--- src/rtl/mem_port_arbiter.sv ---
// mem_port_arbiter
// Shares a single-ported 32-bit memory between requester 1 (instruction
// fetch) and requester 2 (load/store unit).
//
// A granted access occupies the memory for MEM_LATENCY cycles (BUSY). The
// read data is then registered and a one-cycle ack goes to the winner (DONE).
// After that the block returns to IDLE, where requests are sampled again.
//
// Build option (macro): ARB_ROUND_ROBIN_EN
//   defined   : on a tie, the requester that did not win the previous grant wins
//   undefined : fixed priority, requester 2 always beats requester 1
//
// Ports:
//   clk, reset                   clock, synchronous active-high reset
//   req1/req2, we1/we2           requests and write enables
//   addr1/addr2, wdata1/wdata2   per-requester address and write data
//   ack1/ack2                    one-cycle completion pulse to the winner
//   rdata                        registered read data, valid with ack
//   selector                     mux select (0 = requester 1, 1 = requester 2)
//   mem_en, mem_we               memory strobe and write enable
//   mem_addr, mem_wdata          muxed address and write data
//   mem_rdata                    memory read data
//   busy                         high whenever the block is not IDLE
module mem_port_arbiter #(
  parameter int MEM_LATENCY = 2  // legal range 1..15
) (
  input  logic        clk,
  input  logic        reset,
  input  logic        req1,
  input  logic        req2,
  input  logic        we1,
  input  logic        we2,
  input  logic [31:0] addr1,
  input  logic [31:0] addr2,
  input  logic [31:0] wdata1,
  input  logic [31:0] wdata2,
  output logic        ack1,
  output logic        ack2,
  output logic [31:0] rdata,
  output logic        selector,
  output logic        mem_en,
  output logic        mem_we,
  output logic [31:0] mem_addr,
  output logic [31:0] mem_wdata,
  input  logic [31:0] mem_rdata,
  output logic        busy
);

  typedef enum logic [1:0] {IDLE, BUSY, DONE} state_t;

  localparam logic [3:0] COUNT_LOAD = 4'(MEM_LATENCY - 1);

  state_t      state_q, state_d;
  logic        selector_q, selector_d;
  logic [3:0]  count_q, count_d;
  logic [31:0] rdata_q, rdata_d;
  logic        ack1_q, ack1_d;
  logic        ack2_q, ack2_d;
  logic        winner;  // 0 = requester 1, 1 = requester 2

`ifdef ARB_ROUND_ROBIN_EN
  // Identity of the last granted requester; resets to requester 2 so the
  // first tie goes to requester 1.
  logic last_q, last_d;

  always_comb begin
    if (req1 && req2) winner = ~last_q;
    else              winner = req2;
  end
`else
  // Fixed priority: a pending load/store always wins.
  always_comb winner = req2;
`endif

  always_comb begin
    state_d    = state_q;
    selector_d = selector_q;
    count_d    = count_q;
    rdata_d    = rdata_q;
    ack1_d     = 1'b0;
    ack2_d     = 1'b0;
`ifdef ARB_ROUND_ROBIN_EN
    last_d     = last_q;
`endif
    case (state_q)
      IDLE: begin
        if (req1 || req2) begin
          state_d    = BUSY;
          selector_d = winner;
          count_d    = COUNT_LOAD;
`ifdef ARB_ROUND_ROBIN_EN
          last_d     = winner;
`endif
        end
      end
      BUSY: begin
        if (count_q == 4'd0) begin
          // Last memory cycle: data is valid now, ack is issued next cycle.
          rdata_d = mem_rdata;
          ack1_d  = ~selector_q;
          ack2_d  = selector_q;
          state_d = DONE;
        end else begin
          count_d = count_q - 4'd1;
        end
      end
      DONE:    state_d = IDLE;  // requests are deliberately ignored here
      default: state_d = IDLE;
    endcase
  end

  always_ff @(posedge clk) begin
    if (reset) begin
      state_q    <= IDLE;
      selector_q <= 1'b0;
      count_q    <= 4'd0;
      rdata_q    <= 32'd0;
      ack1_q     <= 1'b0;
      ack2_q     <= 1'b0;
`ifdef ARB_ROUND_ROBIN_EN
      last_q     <= 1'b1;
`endif
    end else begin
      state_q    <= state_d;
      selector_q <= selector_d;
      count_q    <= count_d;
      rdata_q    <= rdata_d;
      ack1_q     <= ack1_d;
      ack2_q     <= ack2_d;
`ifdef ARB_ROUND_ROBIN_EN
      last_q     <= last_d;
`endif
    end
  end

  // Strobes are decoded straight from the state register. The muxes follow
  // the registered selector in every state.
  assign mem_en    = (state_q == BUSY);
  assign mem_we    = mem_en & (selector_q ? we2 : we1);
  assign mem_addr  = selector_q ? addr2 : addr1;
  assign mem_wdata = selector_q ? wdata2 : wdata1;
  assign busy      = (state_q != IDLE);
  assign selector  = selector_q;
  assign ack1      = ack1_q;
  assign ack2      = ack2_q;
  assign rdata     = rdata_q;

endmodule

--- config.mk ---
export PLATFORM = asap7
export DESIGN_NAME = mem_port_arbiter
export DESIGN_NICKNAME = d
export VERILOG_FILES = /design/src/rtl/mem_port_arbiter.sv
export SDC_FILE = /design/constraint.sdc
export NUM_CORES = 1
export LEC_CHECK = 0
export BUFFER_PORTS_ARGS = -buffer_cell BUFx2_ASAP7_75t_R
export CAP_MARGIN = 20
export CORE_MARGIN = 0.75
export CORE_UTILIZATION = 30
export CORNER = BC
export DETAILED_ROUTE_END_ITERATION = 16
export GPL_TIMING_DRIVEN = 0
export PLACE_DENSITY = 0.65
export SYNTH_ARGS = -nofsm -noshare
export SYNTH_HDL_FRONTEND = slang
export SYNTH_SLANG_ARGS = --single-unit
--- constraint.sdc ---
# times in ps, capacitances in fF
create_clock -name clk -period 140 [get_ports clk]
set_input_delay 28 -clock clk [delete_from_list [all_inputs] [get_ports clk]]
set_output_delay 28 -clock clk [all_outputs]
set_load 10 [all_outputs]
After elaboration in Yosys (flattened, before gate mapping)
Index checks and enable logic that the tools add are counted.
- flip-flop bits (word level): 41
- add/sub/neg operators: 1
- equal/unequal tests: 4
- muxes and demuxes: 9
- bitwise operators: 4
- reduce and logical (&&, ||, !) cells: 10
- operators with widths (kind ; count):
    2-to-1 mux 32 bit ; 2
    2-to-1 mux 4 bit ; 2
    case mux 4 bit (2 select lines) ; 1
    AND reduction 2 bit ; 3
    zero test 4 bit ; 1
    2-to-1 mux 2 bit ; 2
    inequality test 2 bit, second input constant ; 2
    case mux 2 bit (2 select lines) ; 1
    nonzero test 2 bit ; 2
    subtractor 4 x 1 -> 4 bit, second input constant ; 1
    NOT 1 bit ; 3
    AND reduction 3 bit ; 1
    OR reduction 3 bit ; 1
    equality test 2 x 1 -> 1 bit, second input constant ; 1
    zero test 2 bit ; 1
    inequality test 2 x 1 -> 1 bit, second input constant ; 1
    AND 1 bit ; 1
    logical OR 1 bit ; 1
    2-to-1 mux 1 bit ; 1

Depth between registers and ports, before layout
Gate-level depths: netlist (run 1).
- depth in word-level cells: 3
- mapped depth: 6

Worst setup path before layout (run 1)
Ideal clock, no wire load.
- path type: reg-to-output
- start point: register state_q[0]
- end point: output port mem_we
- arrival: 147.5 ps
- slack: -35.5 ps
- cell stages (with the launch flop): 5
- path buffers: 1
- path through: DFFHQNx1 INVx1 BUFx3 AND2x2 AND2x2
- cells in the longest elaborated chain, start to end: 2
- ends and longest elaborated chain (what ; RTL line ; source):
    start: declaration ; 53 ; state_t state_q, state_d;
    start signal: assignment ; 124 ; state_q <= state_d;
    equality test 2 x 1 -> 1 bit ; 138 ; assign mem_en = (state_q == BUSY);
    net mem_en ; 41 ; output logic mem_en,
    AND 1 bit ; 139 ; assign mem_we = mem_en & (selector_q ? we2 : we1);
    end: declaration ; 42 ; output logic mem_we,
The timed path passes the listed nets, and every way through them passes these cells.

Worst setup path after layout (run 1)
- start point: register selector_q (netlist: selector)
- end point: output port mem_addr[23]
- cells in the longest elaborated chain, start to end: 1
- ends and longest elaborated chain (what ; RTL line ; source):
    start: declaration ; 54 ; logic selector_q, selector_d;
    start signal: assignment ; 125 ; selector_q <= selector_d;
    2-to-1 mux 32 bit ; 140 ; assign mem_addr = selector_q ? addr2 : addr1;
    end: declaration ; 43 ; output logic [31:0] mem_addr,
No other way between the ends.

==> flow_summary.toml, run 1 <==
[synth]
synth_cells = 374
yosys-top-cells-area = "DFFHQNx1, AND2x2, AOI211x1"
syn_area_um2 = 42.78
yosys_warnings = 1
synth_compound_area_share_pct = 30.50
synth_seq_area_share_pct = 27.95
syn_nets = 540
ys_seq_elements = 41
synth_top_area_cell = "DFFHQNx1"
synth_area_per_cell_um2 = 0.1144
synth_comb_area_leader = "compound AO/OA/AOI/OAI gates"
synthAdderAreaFrac_pct = 0
synth-xor-area-share_pct = 0
netlist.area_leader.share_pct = 27.95
synth-simple-area-share_pct = 25.29
synth_cell_type_count = 22

[placed_design]
dpl.hpwl_um = 1215
io_buffers = 266
dp_slack_ps = -36.57
routabilityCongestion = 0.6344
dpl_cell_area_um2 = 66.72

[global_routing]
grt_max_degree = 14
grt-ovfl-total = 0
gr-usage-m3_pct = 21.25
busiest_layer = "M3"
grt_usage_pct = 10.77
grt_pass1_vias = 4924
grtUsagem2_pct = 20.94
gr-usage-m4_pct = 5.640
grt_first_pass_wirelength_um = 2471

[setup_path]
crit_family = "buffers and inverters"
path_max_fanout = 10
critPathKind = "flip-flop to output port"
cpPeakStageDelay_ps = 51
critPathArrivalTime_ps = 188
crit_chain = "BUFx6f, BUFx12f, AND2x2, AO21x2, BUFx6f"
r2r_slack_ps = -28
crit_slowest_cell = "DFFHQNx2"
cp_num_buf_inv = 3
timing.critical_path.mode_cell = "BUFx6f"
worst_ep_required_time_ps = 112
worst_setup_path_start_kind = "flip-flop"
end_kind = "output port"

[clock_network]
root_buffer = "BUFx4"
clkTransAtPathRegs_ps = 20
cts_tree = "done"
clockBufferDepth = 2
cts_buffers = 5
clock_latency_ps = 43
cts.sinks = 41
htree_num_levels = 2

[sta]
clock.fmax_mhz = 4625
hold_viol_final = 0
tightestPinTransition_ps = 47.08
setup_violations = 129
skew_ps = 3.104
slew_headroom_pct = 85.29
setup_ws_ps = -76.23
whs_ps = 2.933
grt_setup_unrepaired = "true"
fin_crit_ps = 216.2
min_period_over_period_pct = 154.5
maxSlewViolCount = 0

[pwr]
p_clk_share_pct = 12.6
p_sw_uw = 1023
p_comb_share_pct = 65.6
p_seq_share_pct = 21.8
switching_share_pct = 40.91
power-per-cell-area_nw_per_um2 = 29520
ir_drop_mv = 6.571
leakagePower_uw = 0.06483
totalPowerFinal_uw = 2502
p_int_uw = 1478

[final_layout]
area_growth_pct = 98.12
final_area_um2 = 84.75
multi_input_area_um2 = 26.38
final_core_util_pct = 59.78
nets = 880
drive_gt1_share_pct = 74.41
n_antenna_cell = 0
seq_area_um2 = 12.03
fillers = 692

[floorplanning]
dieArea_um2 = 180.7
fp-row-count = 44
initial_core_util_pct = 30.17
core-area_um2 = 141.8
pin_count = 268
die_w_um = 13.44
fp.dieH_um = 13.44

[drt]
viasPerCell = 6.096
routed_wl_um = 1680
wl_per_cell_um = 2.092
drcViolationCount = 0
drtPass1Iterations = 4
drt-initial-drc-count = 97
ant_nets = 0
vias = 4895

[run_status]
outcome = "finished with violations"
violations = "setup timing"

[run]
max_cap_viol_count = 0

[min_path]
hp-class = "input pin to flip-flop"
==> final cells by class <==
class / instances / share of cell area, %
Clock buffer: 7 / 1.015
Timing Repair Buffer: 333 / 40.05
Clock inverter: 1 / 0.1204
Inverter: 76 / 4.129
Sequential cell: 41 / 14.19
Multi-Input combinational cell: 223 / 31.12
Buffer: 34 / 6.348
Tap cell: 88 / 3.028
==> through the flow <==
stage | setup TNS (ps) | std cells
global placement | -2433 | 728
global route | -6399 | 803
CTS | -5657 | 779
detailed placement | -2441 | 728
finish | -5738 | 803
floorplan | -846.0 | 374
==> path summary, 6_finish.rpt <==
check	startpoint	end	cells after the start
hold / removal	req2	selector$_SDFFE_PP0P_	3
hold reg to reg	rdata[31]$_SDFFE_PP0P_	rdata[31]$_SDFFE_PP0P_	1
setup reg to reg	state_q[0]$_SDFFE_PP0P_	rdata[18]$_SDFFE_PP0P_	6
setup / recovery	selector$_SDFFE_PP0P_	mem_addr[23]	5
==> cells in the mapped netlist, drive strengths merged <==
cell	n
INV	76
AND2	69
AO21	66
DFFHQN	41
AND4	39
AOI211	34
BUF	34
OA31	4
NAND2	3
OA211	2
OR4	2
AND5	1
AOI21	1
NOR2	1
OA21	1
==> cells by family (layout without fill, tap and decap cells) <==
logic type,after synthesis,after routing
AND/OR/NAND/NOR,115,115
AO/OA/AOI/OAI,108,108
flip-flops,41,41
buffers and inverters,110,451
==> power groups by stage <==
stage               registers [uW]  clock network (uW)  logic (uW)
floorplan                      561                   0         910
global placement               565                   0        1200
detailed placement             566                   0        1200
CTS                            546                 320        1570
global route                   547                 332        1680
finish                         545                 316        1640
==> layout by cell type (no fill, tap or decap), types with 2 or more instances in the layout <==
| cell | instances |
|---|---|
| AND2x2 | 46 |
| AND2x4 | 23 |
| AND4x1 | 34 |
| AND4x2 | 5 |
| AO21x1 | 2 |
| AO21x2 | 64 |
| AOI211x1 | 34 |
| BUFx12f | 14 |
| BUFx2 | 171 |
| BUFx3 | 54 |
| BUFx4 | 5 |
| BUFx4f | 5 |
| BUFx5 | 3 |
| BUFx6f | 121 |
| DFFHQNx1 | 36 |
| DFFHQNx2 | 5 |
| INVx1 | 72 |
| INVx3 | 2 |
| NAND2x1 | 2 |
| OA211x2 | 2 |
| OA31x2 | 4 |
| OR4x1 | 2 |
==> sequential cells by signal (all words and copies together) (netlist names) <==
name      count
rdata        32
count_q       4
state_q       2
ack1          1
ack2          1
selector      1
==> worst reg2reg max path, stage by stage (launching register included) <==
cell and delay (ps):
DFFHQNx2 50, BUFx6f 18, BUFx6f 13, OR4x1 27, BUFx6f 20, BUFx6f 19
AOI211x1 11
==> metal layers <==
metal	vias up	wire length (um)	part of all wire, %
M6	0	0	0
M2	2416	554	33
M5	2	117	7.0
M1	1924	-	-
M7	-	0	0
M3	421	767	46
M4	132	240	14
==> what timing repair did <==
| action | 4_1_cts | 5_1_grt |
|---|---|---|
| cloned | 9 | 2 |
| hold buffers | 1 | 0 |
| pin swaps | 31 | 31 |
| hold endpoints to repair | 4 | 0 |
| gates resized for setup | 369 | 22 |
| endpoints found under the setup margin | 135 | 140 |
| setup buffers | 33 | 24 |
Power figures use the tool's default switching activity.
==> run 2: changes to the inputs <==
--- a/config.mk
+++ b/config.mk
@@ -10,8 +10,10 @@
 export CORE_MARGIN = 0.75
 export CORE_UTILIZATION = 30
 export CORNER = BC
+export CTS_BUF_LIST = BUFx8_ASAP7_75t_R
 export DETAILED_ROUTE_END_ITERATION = 16
 export GPL_TIMING_DRIVEN = 0
+export MAX_ROUTING_LAYER = M5
 export PLACE_DENSITY = 0.65
 export SYNTH_ARGS = -nofsm -noshare
 export SYNTH_HDL_FRONTEND = slang
==> flow_summary.toml, run 2 (synthesized netlist as in run 1, its figures left out) <==
[placed_design]
dpl.hpwl_um = 1215
routabilityCongestion = 0.7158
io_buffers = 266

[drt]
vias = 4801
drt-initial-drc-count = 90
drtPass1Iterations = 3
viasPerCell = 6.108
drcViolationCount = 0
wl_per_cell_um = 2.109
ant_nets = 0
routed_wl_um = 1658

[pwr]
p_clk_share_pct = 14.7
switching_share_pct = 40.77
leakagePower_uw = 0.06085
ir_drop_mv = 6.795
p_int_uw = 1469
p_comb_share_pct = 63.1
p_seq_share_pct = 22.2
p_sw_uw = 1011
power-per-cell-area_nw_per_um2 = 30250

[setup_path]
critPathKind = "flip-flop to output port"
crit_chain = "BUFx6f, BUFx4f, AND2x2, AO21x2, BUFx6f"
crit_slowest_cell = "DFFHQNx2"
path_max_fanout = 8
cp_num_buf_inv = 3
r2r_cells = 6
cpPeakStageDelay_ps = 49
worst_setup_path_start_kind = "flip-flop"
timing.rr.start = "state_q[0]$_SDFFE_PP0P_"
reg2reg_to = "rdata[29]$_SDFFE_PP0P_"
crit_family = "buffers and inverters"
critPathArrivalTime_ps = 180
timing.critical_path.mode_cell = "BUFx6f"
end_kind = "output port"
worst_ep_required_time_ps = 112
r2r_slack_ps = -28

[min_path]
hp-start = "reset"
hold_depth = 2
hp-class = "input pin to flip-flop"
hold_end = "rdata[6]$_SDFFE_PP0P_"

[clock_network]
clock_latency_ps = 37
cts.sinks = 41
htree_num_levels = 2
cts_tree = "done"
clockBufferDepth = 2
hold_buffers = 0
clkTransAtPathRegs_ps = 13
cts_buffers = 5
root_buffer = "BUFx8"

[sta]
clock.fmax_mhz = 4805
fin_crit_ps = 208.1
setup_violations = 106
slew_headroom_pct = 85.08
skew_ps = 1.984
hold_viol_final = 0
setup_ws_ps = -68.13
grt_setup_unrepaired = "true"
min_period_over_period_pct = 148.7
tightestPinTransition_ps = 47.73
fin_setup_tns_ps = -5143
maxSlewViolCount = 0

[run_status]
outcome = "finished with violations"
violations = "setup timing"

[final_layout]
final_cell_mix = "BUFx2, BUFx6f, INVx1"
n_antenna_cell = 0
largest_reg_flops = 32
area_growth_pct = 91.65
nets = 863
final_core_util_pct = 57.83
fillers = 683
mostFrequentLayoutCell = "BUFx2"
drive_gt1_share_pct = 73.78

[floorplanning]
core-area_um2 = 141.8
dieArea_um2 = 180.7
pin_count = 268
fp.dieH_um = 13.44
fp-row-count = 44
die_w_um = 13.44
initial_core_util_pct = 30.17

[run]
max_cap_viol_count = 0

[global_routing]
grt_first_pass_wirelength_um = 2403
grt_pass1_vias = 4768
grt-ovfl-total = 0
grt_max_degree = 14
grt_usage_pct = 13.61
-- run 2: cell types whose count changed in the layout (fill, tap and decap cells not counted), sizes merged --
cell	before	now
BUF	374	356
INV	77	78
-- run 2: worst reg2reg max path, delay by kind of cell (launching register included) --
kind,cells,stage delay (ps)
buffers and inverters,4,69
DFF,1,48
and+or+nand+nor,1,27
AOI/OAI and AO/OA,1,12
-- run 2: layer usage --
layer	GRT usage [%]	wire length [um]	part of all wire, %
M2	21.08	565	34
M3	20.56	741	45
M4	4.726	228	14
M5	4.880	122	7.4
M6	-	0	0
M7	-	0	0
-- run 2: stage by stage --
| step | cells | setup WS (ps) | cell area, um2 | power, uW | hold slack, ps |
|---|---|---|---|---|---|
| floorplan | 374 | -14.35 | 44.76 | 1472 | 32.66 |
| global placement | 728 | -36.77 | 66.72 | 1762 | 40.46 |
| detailed placement | 728 | -36.65 | 66.72 | 1764 | 40.19 |
| CTS | 756 | -66.18 | 78.15 | 2395 | 5.864 |
| global route | 786 | -72.15 | 81.98 | 2539 | 6.159 |
| finish | 786 | -68.13 | 81.98 | 2480 | 6.111 |
-- run 2: power groups by stage --
stage                     sequential, uW  combinational, uW  clock [uW]
final                                550               1570         364
after global routing                 552               1600         384
after CTS                            552               1470         370
after detailed placement             566               1200           0
after global placement               565               1200           0
after floorplan                      561                910           0
-- run 2: worst max-delay path by stage --
stage / from / endpoint / depth (start not counted)
after floorplan: selector$_SDFFE_PP0P_ / mem_addr[23] / 4
after global placement: selector$_SDFFE_PP0P_ / mem_wdata[7] / 5
after detailed placement: selector$_SDFFE_PP0P_ / mem_wdata[7] / 5
after CTS: selector$_SDFFE_PP0P_ / mem_we / 6
after global routing: selector$_SDFFE_PP0P_ / mem_addr[27] / 5
final: selector$_SDFFE_PP0P_ / mem_addr[27] / 5
-- run 2: layout make-up --
| class | count | area [um2] | share of cell area, % |
|---|---|---|---|
| Buffer | 34 | 5.351 | 6.527 |
| Timing Repair Buffer | 316 | 30.85 | 37.63 |
| Sequential cell | 41 | 12.03 | 14.67 |
| Inverter | 76 | 3.485 | 4.250 |
| Clock buffer | 6 | 1.050 | 1.280 |
| Tap cell | 88 | 2.566 | 3.130 |
| Clock inverter | 2 | 0.1604 | 0.1956 |
| Multi-Input combinational cell | 223 | 26.49 | 32.31 |
-- run 2: what timing repair did --
action                                  in CTS  in global routing
resized for setup                          301                 35
pin swaps                                   21                 38
setup buffers                               12                 28
endpoints found under the setup margin     132                127
gates cloned                                 8                  4
